===== config.mk =====
export PLATFORM = asap7
export DESIGN_NAME = serial_subtractor
export DESIGN_NICKNAME = d
export VERILOG_FILES = /design/src/rtl/serial_arith_pkg.sv /design/src/rtl/half_subtractor.sv /design/src/rtl/serial_subtractor.sv
export SDC_FILE = /design/constraint.sdc
export NUM_CORES = 1
export LEC_CHECK = 0
export BUFFER_PORTS_ARGS = -buffer_cell BUFx2_ASAP7_75t_R
export CAP_MARGIN = 5
export CORE_MARGIN = 3
export CORE_UTILIZATION = 60
export CORNER = BC
export DETAILED_ROUTE_END_ITERATION = 8
export PLACE_DENSITY = 0.82
export SYNTH_ARGS = -nofsm -noshare
export SYNTH_HDL_FRONTEND = slang
export SYNTH_SLANG_ARGS = --single-unit

===== constraint.sdc =====
# times in ps, capacitances in fF
create_clock -name clk -period 270 [get_ports clk]
set_clock_uncertainty 10 [all_clocks]
set_input_delay 54 -clock clk [delete_from_list [all_inputs] [get_ports clk]]
set_output_delay 54 -clock clk [all_outputs]
set_load 3 [all_outputs]

===== src/rtl/serial_arith_pkg.sv =====
// Shared types and helpers for bit-serial arithmetic cells.
// State encoding and the serial bit-counter width function.
package serial_arith_pkg;

  typedef enum logic [1:0] {
    S_IDLE = 2'd0,
    S_RUN  = 2'd1,
    S_DONE = 2'd2
  } state_e;

  function automatic int cnt_width(input int w);
    return $clog2(w + 1);
  endfunction

endpackage


===== src/rtl/half_subtractor.sv =====
// One-bit half subtractor: diff = a - b, borrow when a < b.
// Two of these chained form a full subtractor.
module half_subtractor (
  input  logic a,
  input  logic b,
  output logic diff,
  output logic borrow
);

  assign diff   = a ^ b;
  assign borrow = ~a & b;

endmodule


===== src/rtl/serial_subtractor.sv =====
// Bit-serial LSB-first subtractor, one bit per clock.
// Result and borrow update only when the last bit retires.
module serial_subtractor
  import serial_arith_pkg::*;
#(
  parameter int WIDTH = 8
) (
  input  logic             clk,
  input  logic             rst_n,
  input  logic             start,
  input  logic [WIDTH-1:0] a,
  input  logic [WIDTH-1:0] b,
  output logic             busy,
  output logic             done,
  output logic [WIDTH-1:0] diff,
  output logic             borrow
);

  localparam int CNT_W = cnt_width(WIDTH);
  localparam logic [CNT_W-1:0] LAST = CNT_W'(WIDTH - 1);

  state_e           state_q;
  logic [WIDTH-1:0] sa_q;
  logic [WIDTH-1:0] sb_q;
  // Holds the WIDTH-1 bits already produced; the
  // current bit completes the word on the last cycle.
  logic [WIDTH-2:0] sd_q;
  logic [CNT_W-1:0] cnt_q;
  logic             bflop_q;
  logic [WIDTH-1:0] diff_q;
  logic             borrow_q;
  logic             done_q;
  logic             busy_q;

  logic             d0;
  logic             b0;
  logic             d;
  logic             b1;
  logic             bo;
  logic [WIDTH-1:0] word;

  half_subtractor u_hs0 (
    .a      (sa_q[0]),
    .b      (sb_q[0]),
    .diff   (d0),
    .borrow (b0)
  );

  half_subtractor u_hs1 (
    .a      (d0),
    .b      (bflop_q),
    .diff   (d),
    .borrow (b1)
  );

  assign bo   = b0 | b1;
  assign word = {d, sd_q};

  // FSM, shift datapath and registered outputs.
  always_ff @(posedge clk or negedge rst_n) begin
    if (!rst_n) begin
      state_q  <= S_IDLE;
      sa_q     <= '0;
      sb_q     <= '0;
      sd_q     <= '0;
      cnt_q    <= '0;
      bflop_q  <= 1'b0;
      diff_q   <= '0;
      borrow_q <= 1'b0;
      done_q   <= 1'b0;
      busy_q   <= 1'b0;
    end else begin
      done_q <= 1'b0;
      unique case (state_q)
        S_IDLE, S_DONE: begin
          if (start) begin
            sa_q    <= a;
            sb_q    <= b;
            bflop_q <= 1'b0;
            cnt_q   <= '0;
            busy_q  <= 1'b1;
            state_q <= S_RUN;
          end else begin
            state_q <= S_IDLE;
          end
        end
        S_RUN: begin
          sa_q    <= sa_q >> 1;
          sb_q    <= sb_q >> 1;
          sd_q    <= word[WIDTH-1:1];
          bflop_q <= bo;
          cnt_q   <= cnt_q + CNT_W'(1);
          if (cnt_q == LAST) begin
            diff_q   <= word;
            borrow_q <= bo;
            done_q   <= 1'b1;
            busy_q   <= 1'b0;
            state_q  <= S_DONE;
          end
        end
        default: begin
          busy_q  <= 1'b0;
          state_q <= S_IDLE;
        end
      endcase
    end
  end

  assign busy   = busy_q;
  assign done   = done_q;
  assign diff   = diff_q;
  assign borrow = borrow_q;

endmodule


### After elaboration in Yosys (flattened, before gate mapping)

Cells that the tools add are included.

* logic and storage cells: 45
* output and inout bits: 11
* RAM bits: 0
* bits of input ports: 19
* ROM bits: 0
* memories: 0
* bits in latches: 0
* register bits: 41

* divide/modulo/power cells: 0
* order comparisons: 0
* $add $sub $neg: 1
* bitwise gates (word level): 7
* multipliers: 0
* mux-type cells: 16
* reductions and logical operators: 6
* equality and inequality tests: 5
* shift operators: 0

Operator list (number)
* $pmux W8 S2: 2
* $mux W8: 2
* $pmux W4 S2: 1
* $mux W1: 6
* $reduce_and A2 Y1: 3
* $add A4 B1 Y4 const B: 1
* $eq A4 B3 Y1 const B: 1
* $mux W4: 1
* $ne A2 B2 Y1 const B: 2
* $pmux W1 S2: 2
* $pmux W2 S2: 1
* $and A1 B1 Y1: 2
* $eq A2 B1 Y1 const B: 1
* $eq A2 B2 Y1 const B: 1
* $logic_not A2 Y1: 1
* $mux W2: 1
* $not A1 Y1: 2
* $reduce_bool A2 Y1: 1
* $reduce_or A2 Y1: 1
* $xor A1 B1 Y1: 2
* $or A1 B1 Y1: 1

### Depth between registers and ports, before layout

Gate-level depths: netlist (run 1).

* depth in word-level cells: 5
* mapped depth: 5
* depth with buffers taken out: 4

### Cells and area by module

Synthesis (run 1) repeated with hierarchy kept, for this count alone.

* cell total of the unflattened synthesis: 176
* area, all modules: 27.177 um2

By module, submodules not included
* serial_subtractor: sequential area each 15.542 um2, instances 1, cells an instance 170, area each 26.448 um2
* half_subtractor: sequential area each 0.000 um2, instances 2, cells an instance 3, area each 0.364 um2

### Worst setup path after synthesis (run 1)

No wires, ideal clock.

* kind: input port to flip-flop
* start: in start
* end: reg cnt_q[2]
* library setup time: 14.8 ps
* required time: 245.2 ps
* arrival time: 140.8 ps
* stages: 5
* path buffers: 2
* slack: 104.4 ps
* cells stage by stage: BUFx3 NAND2x1 OA21x2 BUFx2 OA31x2

* cells in the longest elaborated chain, start to end: 2

Ends and longest elaborated chain
* start, declared: RTL line serial_subtractor.sv:10 `input logic start,`
* $ne A2 B2 Y1 (no line)
* $reduce_and A2 Y1 (no line)
* end signal, assigned: RTL line serial_subtractor.sv:92 `cnt_q <= cnt_q + CNT_W'(1);`
* end, declared: RTL line serial_subtractor.sv:28 `logic [CNT_W-1:0] cnt_q;`

Every way passes these cells.
A chain may end at the register's enable or synchronous reset.

### Worst setup path after layout (run 1)

* start: reg cnt_q[1]
* end: reg diff_q[3] (netlist: diff[3])

* cells in the longest elaborated chain, start to end: 2

Ends and longest elaborated chain
* $eq A4 B3 Y1: RTL line serial_subtractor.sv:93 `if (cnt_q == LAST) begin`
* $reduce_and A2 Y1 (no line)
* end signal, assigned: RTL line serial_subtractor.sv:94 `diff_q <= word;`
* end, declared: RTL line serial_subtractor.sv:30 `logic [WIDTH-1:0] diff_q;`

Every way passes these cells.

==> results of run 1 <==
[cells in the mapped netlist (2+ instances only)]
master | number | area [µm²]
NAND2x1 | 2 | 0.175
AO21x1 | 3 | 0.262
BUFx6f | 3 | 0.437
OR4x1 | 2 | 0.204
INVx1 | 38 | 1.66
DFFASRHQNx1 | 41 | 15.5
AO31x2 | 2 | 0.467
OA31x2 | 2 | 0.437
AO221x1 | 14 | 2.04
BUFx3 | 2 | 0.175
AOI21x1 | 14 | 1.63
AO32x1 | 5 | 0.583
AND3x1 | 22 | 1.92
AND5x1 | 9 | 1.05
BUFx2 | 10 | 0.729
[per-stage QoR]
step	total power, W	util [%]
finish	0.00110	76.0
CTS	0.00110	76.0
detailed placement	0.000953	73.9
global route	0.00114	76.0
floorplan	0.000894	-
global placement	0.000945	73.9
[flip-flops by register name, indices dropped and copies added (netlist names)]
register and flops:
sd_q 7, bflop_q 1, sb_q 8, busy 1, sa_q 8, cnt_q 4, state_q 2, diff 8
borrow 1, done 1
[logic make-up after synthesis]
kind of cell | count (synthesis)
AOI/OAI and AO/OA | 43
DFF | 41
xor gates and xnor gates | 1
buffers and inverters | 53
and+or+nand+nor | 40
adders and majority gates | 1
other | 1
[layout make-up]
class	instances	area [µm²]	share of cell area [%]
Sequential cell	41	15.5	46.0
Multi-Input combinational cell	85	10.0	29.6
Timing Repair Buffer	32	2.43	7.21
Tie cell	41	1.79	5.31
Inverter	38	1.66	4.92
Tap cell	48	1.40	4.14
Clock buffer	8	0.948	2.81
[layout by cell type, fill, tap and decap left out, types with 2 or more instances in the layout]
master	count
AO21x1	3
INVx1	38
BUFx8	2
AO31x2	2
OR4x1	2
AO32x1	5
AND5x1	9
NAND2x1	2
TIEHIx1	41
BUFx3	2
AOI21x1	14
AO221x1	14
AND3x1	22
DFFASRHQNx1	41
BUFx2	34
OA31x2	2
[worst reg2reg max path, stage delays in order (launching register included)]
cell	delay, ps
DFFASRHQNx1	64
OR3x1	27
OR4x1	57
AOI21x1	19
[routing by layer]
layer  part of all wire (%)  wire [µm]  track usage [%]  vias up
M1                        -          -                -      712
M2                       34        174             8.26     1029
M3                       46        236             7.06      139
M4                       16         81             2.51       14
M5                      3.5         18             1.22        0
M6                        0          0                0        0
M7                        0          0                0        -
[power by group through the flow]
| stage | Sequential (W) | Clock (W) | Combinational [W] |
|---|---|---|---|
| 3_5_place_dp | 0.000468 | 0 | 0.000485 |
| 5_1_grt | 0.000468 | 0.000160 | 0.000511 |
| 3_3_place_gp | 0.000465 | 0 | 0.000480 |
| 6_report | 0.000460 | 0.000153 | 0.000483 |
| 2_1_floorplan | 0.000446 | 0 | 0.000448 |
| 4_1_cts | 0.000460 | 0.000155 | 0.000486 |
[path summary, 6_finish.rpt]
path                       startpoint      end
max in group asynchronous       rst_n  sd_q[4]
min                              a[7]  sa_q[7]
max reg2reg                  cnt_q[1]  diff[3]
min reg2reg                   diff[4]  diff[4]
min in group asynchronous       rst_n  sb_q[1]
max                          cnt_q[1]  diff[3]
==> summary.txt, run 1 <==
Layout
  – Share of cells above drive strength 1: approximately 20%
  – Design area: 33.8 µm²
  – Area grow syn2layout: 18.2%
  – Fillers: approximately 240
  – Ant. Diodes: 0
  – Final std cells w/o fill: 293
  – Final net count: roughly 260

Worst setup path
  – Slowest Stage Delay on Critical Path: approximately 64 ps
  – Reg2reg setup slack: just over 80 ps
  – WP data arrival: between 200 and 250 ps
  – Type of origin of the critical path: flop
  – CP Class: flop to flop
  – Stages on worst setup path: 3
  – Slowest stage cell, crit path: DFFASRHQNx1
  – CP bufs+invs: 0
  – Critical Path RT: ~290 ps
  – Critical path, cell by cell: OR3x1 -> OR4x1 -> AOI21x1
  – Crit Path Max Fanout: 11
  – Reg2Reg Depth: 3
  – Crit-path leading delay family: simple AND/OR/NAND/NOR gates
  – Critical Path End Type: flop

Floorplanning
  – Initial Util: 64.3%
  – DIE WIDTH: roughly 13 µm
  – Die area: between 150 and 200 µm²
  – IO Count: 30
  – DIE HEIGHT: 12.9 µm
  – Core Region: ~44 µm²
  – FP Rows: 24

CTS
  – Worst-path clk slew: ~25 ps
  – Num CTS Buffers: 5
  – CTS root buf: BUFx2
  – Skew-Pair Late Insertion Delay: ~39 ps
  – Post-CTS setup buffers: 0
  – Cts repair resizes: 0
  – CTS tree: done
  – Clock sink count: 41
  – Hold buffer count at cts: 0
  – Max clock buf depth: 2
  – H-tree depth: 2

Routing
  – Vias: around 1900
  – DR WL/cell: approximately 1.7 µm
  – Vias per inst: between 6 and 7
  – ANT nets after route: 0
  – Drt pass-1 iters: 4
  – WL final: 510 µm
  – Starting DRT DRC Count: 94
  – Number of remaining DRC errors: 0

Yosys
  – Main combinational cell family by area after synthesis: compound AO/OA/AOI/OAI gates
  – Simple-gate share of the synthesized area: a little over an eighth
  – Post-synthesis compound-gate area fraction: 20.2%
  – Synth unique cells: 26
  – Seq/Total Area, Yosys: between 50% and 60%
  – Yosys reg bits: 41
  – Most used DFF post-synth: DFFASRHQNx1
  – Async S/R FF share, synth: 100%
  – Avg Inst Size Synth: 0.159 µm²
  – Synth Instances: between 150 and 200
  – Yosys warnings: 1
  – Mapped cell area: between 20 and 30 µm²
  – XOR/XNOR Fraction of Synth Area: 0.561%
  – Adder-Cell Fraction of Synth Area: less than 1%

Pwr
  – Reg power frac: between 40% and 50%
  – Leak: 13.5 nW
  – Pwr dens: approximately 32000 nW/µm²
  – Switch share: 37.8%
  – Clock share of power: ~14%
  – Psw: 0.000415 W
  – Gate power share: 44.1%
  – Worst IR Drop VDD: between 6000 and 7000 µV
  – Int Power: approximately 0.00068 W

GRT
  – First-pass GRT wire length: roughly 840 µm
  – GRT Total Usage: 3.87%
  – Gr ovfl total: 0
  – Vias in the first global route: about 1700
  – Largest net degree at the start of global routing: 42

STA
  – WHS: approximately 18 ps
  – # setup viols final: 0
  – Setup tns final: 0 ps
  – Period utilization: around 70%
  – Fin. Hold Viols: 0
  – Setup ws final: between 80 and 90 ps
  – Fmax: around 5300 MHz
  – Min cycle time layout: between 150 and 200 ps
  – Pins over their slew limit: 0
  – Slew @ Worst Pin: 137 ps
  – Worst slew margin: a little under three fifths
  – RSZ-0062 raised after global routing: no

Placed design
  – Routability cong.: 0.494
  – Post-placement cell count: around 290
  – Placed cell area: roughly 33 µm²
  – PortBufs: 29
  – Post-DP HPWL: approximately 380 µm
  – Pre-CTS WS: 82.8 ps

Hold path
  – Hold path depth: 2
  – Worst min-delay path category: primary input to flop

Outcome
  – Outcome: complete, no violations

Flow run
  – Max Cap Viol: 0
No activity file was read; power rests on OpenSTA's default activity.
==> inputs of run 2 (changes only) <==
--- a/config.mk
+++ b/config.mk
@@ -8,10 +8,10 @@
 export BUFFER_PORTS_ARGS = -buffer_cell BUFx2_ASAP7_75t_R
 export CAP_MARGIN = 5
 export CORE_MARGIN = 3
-export CORE_UTILIZATION = 60
+export CORE_UTILIZATION = 57
 export CORNER = BC
 export DETAILED_ROUTE_END_ITERATION = 8
-export PLACE_DENSITY = 0.82
+export PLACE_DENSITY = 0.78
 export SYNTH_ARGS = -nofsm -noshare
 export SYNTH_HDL_FRONTEND = slang
 export SYNTH_SLANG_ARGS = --single-unit
==> constraint.sdc (replaced) <==
# times in ps, capacitances in fF
create_clock -name clk -period 200 [get_ports clk]
set_clock_uncertainty 10 [all_clocks]
set_input_delay 40 -clock clk [delete_from_list [all_inputs] [get_ports clk]]
set_output_delay 40 -clock clk [all_outputs]
set_load 3 [all_outputs]
==> summary.txt, run 2 (synthesis results as in run 1) <==
Routing
  – DR WL/cell: 1.79 µm (+2.7%)
  – Max layer used: M5
  – Vias: 1933 (+2.1%)
  – Drt pass-1 iters: 4 (unchanged)
  – Vias per inst: 6.42 (-0.65%)
  – Number of remaining DRC errors: 0 (unchanged)
  – M4 wire length: 76 µm (-6.2%)
  – M2 Routed Length: 181 µm (+4.0%)
  – Starting DRT DRC Count: 97 (+3.2%)
  – ANT nets after route: 0 (unchanged)
  – WL final: 538 µm (+5.5%)
  – Routed length on M3: 249 µm (+5.5%)

Pwr
  – Clock share of power: 14.0% (about the same)
  – Psw: 0.000572 W (+38%)
  – Leak: 13.8 nW (+2.7%)
  – Switch share: 37.9% (about the same)
  – Gate power share: 45.6% (+1.5 points)
  – Pwr dens: 44000 nW/µm² (+36%)
  – Reg power frac: 40.3% (-1.7 points)
  – Int Power: 0.000938 W (+38%)
  – Worst IR Drop VDD: 7950 µV (+29%)

STA
  – Fmax: 5250 MHz (-0.93%)
  – Setup tns final: 0 ps (unchanged)
  – Slew @ Worst Pin: 144 ps (+6.94 ps)
  – Min cycle time layout: 191 ps (+1.78 ps)
  – Fin. Hold Viols: 0 (unchanged)
  – Pins over their slew limit: 0 (unchanged)
  – # setup viols final: 0 (unchanged)
  – Period utilization: 95.3% (+25 points)
  – WHS: 3.80 ps (-14.6 ps)
  – Worst slew margin: 55.1% (-2.2 points)
  – RSZ-0062 raised after global routing: no

Layout
  – Final Core Density: 72.4% (-3.6 points)
  – Area grow syn2layout: 20.0%
  – Final net count: 270 (+2.3%)
  – Ant. Diodes: 0 (unchanged)
  – Design area: 34.3 µm² (+1.6%)
  – Fillers: 256 (+8.5%)
  – Most frequent cells in the layout: DFFASRHQNx1, TIEHIx1, INVx1, BUFx2, AND3x1
  – Share of cells above drive strength 1: 21.9% (+1.9 points)

CTS
  – Skew-Pair Late Insertion Delay: 39 ps (about the same)
  – Num CTS Buffers: 5 (unchanged)
  – Worst-path clk slew: 28 ps (+2 ps)
  – CTS tree: done
  – Clock sink count: 41 (unchanged)
  – Hold buffer count at cts: 0 (unchanged)
  – H-tree depth: 2 (unchanged)
  – Max clock buf depth: 2 (unchanged)
  – CTS root buf: BUFx2
  – Post-CTS setup buffers: 0 (unchanged)
  – Cts repair resizes: 0 (unchanged)

Floorplanning
  – Die area: 171 µm² (+2.8%)
  – FP Rows: 25 (+4.2%)
  – Core Region: 47.4 µm² (+6.6%)
  – Initial Util: 60.3% (-4.0 points)
  – DIE HEIGHT: 13.1 µm (+1.4%)
  – IO Count: 30 (unchanged)
  – DIE WIDTH: 13.1 µm (+1.4%)

Worst setup path
  – Slowest Stage Delay on Critical Path: 66 ps (+3 ps)
  – Crit Path Max Fanout: 11 (unchanged)
  – WP data arrival: 206 ps (+2 ps)
  – Slowest stage cell, crit path: DFFASRHQNx1
  – CP Class: flop to flop
  – CP bufs+invs: 1 (+1)
  – Critical Path RT: 215 ps (-70 ps)
  – Critical path, cell by cell: BUFx3 -> OR4x1 -> AOI21x1
  – Critical Path End Type: flop
  – Crit-path leading delay family: flip-flops
  – Type of origin of the critical path: flop

Flow run
  – Max Cap Viol: 0 (unchanged)

GRT
  – Gr ovfl total: 0 (unchanged)
  – GRT Total Usage: 4.06% (+0.19 points)
  – Vias in the first global route: 1756 (+0.86%)
  – First-pass GRT wire length: 882 µm (+5.4%)
  – Largest net degree at the start of global routing: 42 (unchanged)

Placed design
  – Routability cong.: 0.521 (+5.6%)
  – Post-DP HPWL: 407 µm (+6.0%)
  – Placed cell area: 33.4 µm² (+1.6%)
  – PortBufs: 29 (unchanged)

Outcome
  – Outcome: complete, no violations

Hold path
  – Worst min-delay path category: primary input to flop
run 2: cell count changes in the layout (fill, tap and decap cells not counted):
| cell | previous run | this run |
|---|---|---|
| BUFx3 | 2 | 9 |
| BUFx6f | 1 | 0 |
run 2: final cells by class:
type                       count  area [µm²]  area share, %
tap                           50        1.46           4.25
multi-input combinational     85        10.0           29.2
timing repair buffer          38        2.90           8.46
sequential                    41        15.5           45.3
tie                           41        1.79           5.23
clock buffer                   8       0.948           2.76
inverter                      38        1.66           4.84
run 2: final timing paths:
kind	end	cells after the start	slack (ps)	from
max in group asynchronous	sd_q[1]	1	137	rst_n
min in group asynchronous	sb_q[3]	1	4	rst_n
worst max-delay path	diff[2]	3	9	state_q[0]
worst max register to register	diff[2]	3	9	state_q[0]
worst min register to register	diff[5]	1	30	diff[5]
worst min-delay path	sb_q[7]	2	4	b[7]
run 2: power groups by stage:
| stage | logic [W] | registers (W) | clock network (W) |
|---|---|---|---|
| after global routing | 0.000727 | 0.000619 | 0.000222 |
| after detailed placement | 0.000691 | 0.000619 | 0 |
| after floorplan | 0.000605 | 0.000602 | 0 |
| after CTS | 0.000693 | 0.000609 | 0.000213 |
| after global placement | 0.000682 | 0.000614 | 0 |
| final | 0.000689 | 0.000609 | 0.000212 |
run 2: through the flow:
step | total power [W] | instances | worst slack, ps
2_1_floorplan | 0.00121 | 220 | 38.1
3_3_place_gp | 0.00130 | 293 | 17.5
3_5_place_dp | 0.00131 | 293 | 15.1
4_1_cts | 0.00151 | 301 | 9.91
5_1_grt | 0.00157 | 301 | 3.85
6_report | 0.00151 | 301 | 9.38
run 2: layer usage:
metal,vias to the layer above,GRT usage (%)
M4,24,2.07
M7,-,0
M6,0,0
M5,0,1.77
M3,136,7.30
M2,1049,8.81
M1,724,-
==> inputs of run 3 (changes only) <==
--- a/config.mk
+++ b/config.mk
@@ -5,13 +5,16 @@
 export SDC_FILE = /design/constraint.sdc
 export NUM_CORES = 1
 export LEC_CHECK = 0
+export ABC_AREA = 1
 export BUFFER_PORTS_ARGS = -buffer_cell BUFx2_ASAP7_75t_R
 export CAP_MARGIN = 5
 export CORE_MARGIN = 3
-export CORE_UTILIZATION = 57
+export CORE_UTILIZATION = 58
 export CORNER = BC
 export DETAILED_ROUTE_END_ITERATION = 8
-export PLACE_DENSITY = 0.78
+export PLACE_DENSITY = 0.79
 export SYNTH_ARGS = -nofsm -noshare
 export SYNTH_HDL_FRONTEND = slang
+export SYNTH_HIERARCHICAL = 1
+export SYNTH_MINIMUM_KEEP_SIZE = 0
 export SYNTH_SLANG_ARGS = --single-unit
==> summary.txt, run 3 <==
Outcome
  – Outcome: complete, no violations

Pwr
  – Clock share of power: 10.2% (-3.8 points)
  – Int Power: 0.000848 W (-9.6%)
  – Reg power frac: 37.1% (-3.2 points)
  – Gate power share: 52.8% (+7.2 points)
  – Psw: 0.000695 W (+22%)
  – Pwr dens: 41600 nW/µm² (-5.4%)
  – Switch share: 45.1% (+7.2 points)
  – Worst IR Drop VDD: 9830 µV (+24%)
  – Leak: 15.7 nW (+14%)
  – Total power: 0.00154 W (+2.2%)

STA
  – Fin. Hold Viols: 0 (unchanged)
  – Period utilization: 84.7% (-11 points)
  – RSZ-0062 raised after global routing: no
  – Fmax: 5900 MHz (+13%)
  – Pins over their slew limit: 0 (unchanged)
  – Setup ws final: 30.6 ps (+21.2 ps)
  – # setup viols final: 0 (unchanged)
  – Setup tns final: 0 ps (unchanged)
  – Slew @ Worst Pin: 141 ps (-2.47 ps)
  – Min cycle time layout: 169 ps (-21.2 ps)
  – Worst slew margin: 55.9% (+0.77 points)

Placed design
  – Pre-CTS WS: 35.7 ps (+20.6 ps)
  – Placed cell area: 35.8 µm² (+7.3%)
  – Routability cong.: 0.527 (+1.1%)
  – PortBufs: 29 (unchanged)
  – Post-DP HPWL: 378 µm (-7.3%)

Yosys
  – Main combinational cell family by area after synthesis: compound AO/OA/AOI/OAI gates
  – Seq/Total Area, Yosys: 50.4% (-4.0 points)
  – Avg Inst Size Synth: 0.154 µm² (-3.3%)
  – XOR/XNOR Fraction of Synth Area: 1.65% (+1.1 points)
  – Synth Instances: 201 (+12%)
  – Synth unique cells: 26 (unchanged)
  – Yosys reg bits: 41 (unchanged)
  – Top cells by area, synth: DFFASRHQNx1, OAI21x1, AOI22x1, INVx1, NAND3x1
  – Most used DFF post-synth: DFFASRHQNx1
  – Async S/R FF share, synth: 100% (unchanged)
  – Yosys warnings: 34 (+33)
  – Synth top cells by count: INVx1, DFFASRHQNx1, OAI21x1
  – Adder-Cell Fraction of Synth Area: 0% (-0.71 points)
  – Mapped cell area: 30.9 µm² (+8.0%)
  – Count leader, synth: INVx1
  – Simple-gate share of the synthesized area: 16.9% (+3.3 points)
  – Area leader, netlist: DFFASRHQNx1
  – Post-synthesis compound-gate area fraction: 21.4% (+1.2 points)
  – Yosys top cell area share: 50.4% (-4.0 points)

Flow run
  – Max Cap Viol: 0 (unchanged)

Layout
  – Commonest non-fill, non-tap cell in the layout: BUFx2
  – Share of cells above drive strength 1: 21.6% (-0.36 points)
  – Area grow syn2layout: 20.1%
  – Design area: 37.1 µm² (+8.1%)
  – Most frequent cells in the layout: BUFx2, INVx1, DFFASRHQNx1, TIEHIx1, OAI21x1
  – Final net count: 302 (+12%)
  – Fillers: 261 (+2.0%)
  – Ant. Diodes: 0 (unchanged)

Floorplanning
  – DIE WIDTH: 13.3 µm (+1.6%)
  – DIE HEIGHT: 13.3 µm (+1.6%)
  – IO Count: 30 (unchanged)
  – Die area: 177 µm² (+3.3%)
  – Core Region: 50.8 µm² (+7.2%)
  – FP Rows: 26 (+4.0%)
  – Initial Util: 60.8% (+0.43 points)

CTS
  – Skew-Pair Late Insertion Delay: 38 ps (about the same)
  – CTS root buf: BUFx2
  – H-tree depth: 2 (unchanged)
  – Clock sink count: 41 (unchanged)
  – Num CTS Buffers: 5 (unchanged)
  – Post-CTS setup buffers: 0 (unchanged)
  – CTS tree: done
  – Max clock buf depth: 2 (unchanged)
  – Worst-path clk slew: 26 ps (-2 ps)

Hold path
  – Hold_sp: b[4]
  – Worst Hold Endpoint: sb_q[4]
  – Worst min-delay path category: primary input to flop
  – Hold path depth: 3 (+1)

Routing
  – Drt pass-1 iters: 3 (-1)
  – DR WL/cell: 1.50 µm (-16%)
  – Starting DRT DRC Count: 24 (-75%)
  – Number of remaining DRC errors: 0 (unchanged)
  – ANT nets after route: 0 (unchanged)
  – WL final: 502 µm (-6.7%)
  – Vias: 1908 (-1.3%)
  – Vias per inst: 5.70 (-11%)

GRT
  – Vias in the first global route: 1693 (-3.6%)
  – GRT Total Usage: 3.44% (-0.62 points)
  – First-pass GRT wire length: 794 µm (-10%)
  – Largest net degree at the start of global routing: 42 (unchanged)
  – Gr ovfl total: 0 (unchanged)

Worst setup path
  – Critical Path End Type: flop
  – CP Class: flop to flop
  – Crit Path Max Fanout: 8 (-3)
  – Critical Path RT: 216 ps (about the same)
  – CP bufs+invs: 2 (+1)
  – Slowest Stage Delay on Critical Path: 63 ps (-3 ps)
  – Reg2reg setup slack: 31 ps (+21 ps)
  – WP data arrival: 185 ps (-21 ps)
  – Reg2Reg Depth: 5 (+2)
  – Worst R2R End: diff[6]
  – Critical path, cell by cell: INVx2 -> NAND2x2 -> BUFx3 -> OAI21x1 -> NAND2x1
  – Crit-path leading delay family: flip-flops
  – Type of origin of the critical path: flop
  – Slowest stage cell, crit path: DFFASRHQNx1
  – Crit Reg-Reg Startpoint: state_q[0]
run 3: routing by layer:
metal	part of all wire [%]	vias to the layer above	GRT usage (%)	wire length [µm]
M1	-	750	-	-
M2	35	1052	6.87	178
M3	47	87	6.29	235
M4	13	19	2.44	67
M5	3.8	0	1.40	19
M6	0	0	0	0
M7	0	-	0	0
run 3: worst max-delay path by stage:
stage / to / from / slack, ps / cells after the start
final: diff[6] / state_q[0] / 31 / 5
after detailed placement: diff[6] / state_q[0] / 36 / 5
after global placement: diff[7] / state_q[0] / 37 / 5
after global routing: diff[5] / cnt_q[1] / 25 / 4
after CTS: diff[5] / state_q[0] / 32 / 5
after floorplan: sa_q[0] / state_q[0] / 35 / 5
run 3: power by group through the flow:
| stage | combinational [W] | clock (W) | sequential, W |
|---|---|---|---|
| floorplan | 0.000732 | 0 | 0.000573 |
| CTS | 0.000818 | 0.000158 | 0.000572 |
| detailed placement | 0.000816 | 0 | 0.000582 |
| finish | 0.000814 | 0.000157 | 0.000572 |
| global placement | 0.000811 | 0 | 0.000580 |
| global route | 0.000858 | 0.000166 | 0.000580 |
run 3: area by class of cell:
type / count / area, µm² / area share, %
Timing Repair Buffer: 43 / 3.32 / 8.97
Tap cell: 52 / 1.52 / 4.09
Tie cell: 41 / 1.79 / 4.84
Sequential cell: 41 / 15.5 / 41.9
Clock buffer: 7 / 0.612 / 1.65
Inverter: 44 / 1.98 / 5.35
Multi-Input combinational cell: 107 / 12.3 / 33.2
run 3: worst min-delay path, delay by kind of cell:
kind,cells,cell delay [ps]
buffers and inverters,1,11
AOI/OAI and AO/OA,2,13
run 3: metrics by stage:
step / instances / hold slack [ps] / utilization, %
CTS: 326 / 0.00835 / 71.7
global route: 335 / 0.267 / 73.0
floorplan: 241 / 13.1 / -
finish: 335 / 0.896 / 73.0
detailed placement: 319 / 28.0 / 70.5
global placement: 319 / 27.8 / 70.5
run 3: logic make-up (layout without fill, tap and decap cells):
| logic type | count (synthesis) | after routing |
|---|---|---|
| AOI/OAI and AO/OA | 56 | 56 |
| xor gates and xnor gates | 3 | 3 |
| buffers and inverters | 52 | 94 |
| DFF | 41 | 41 |
| other | 1 | 41 |
| and+or+nand+nor | 48 | 48 |
run 3: what timing repair did:
action,4_1_cts,5_1_grt
gates resized for setup,0,0
endpoints found under the setup margin,0,0
hold endpoints to repair,0,9
hold buffers,0,9
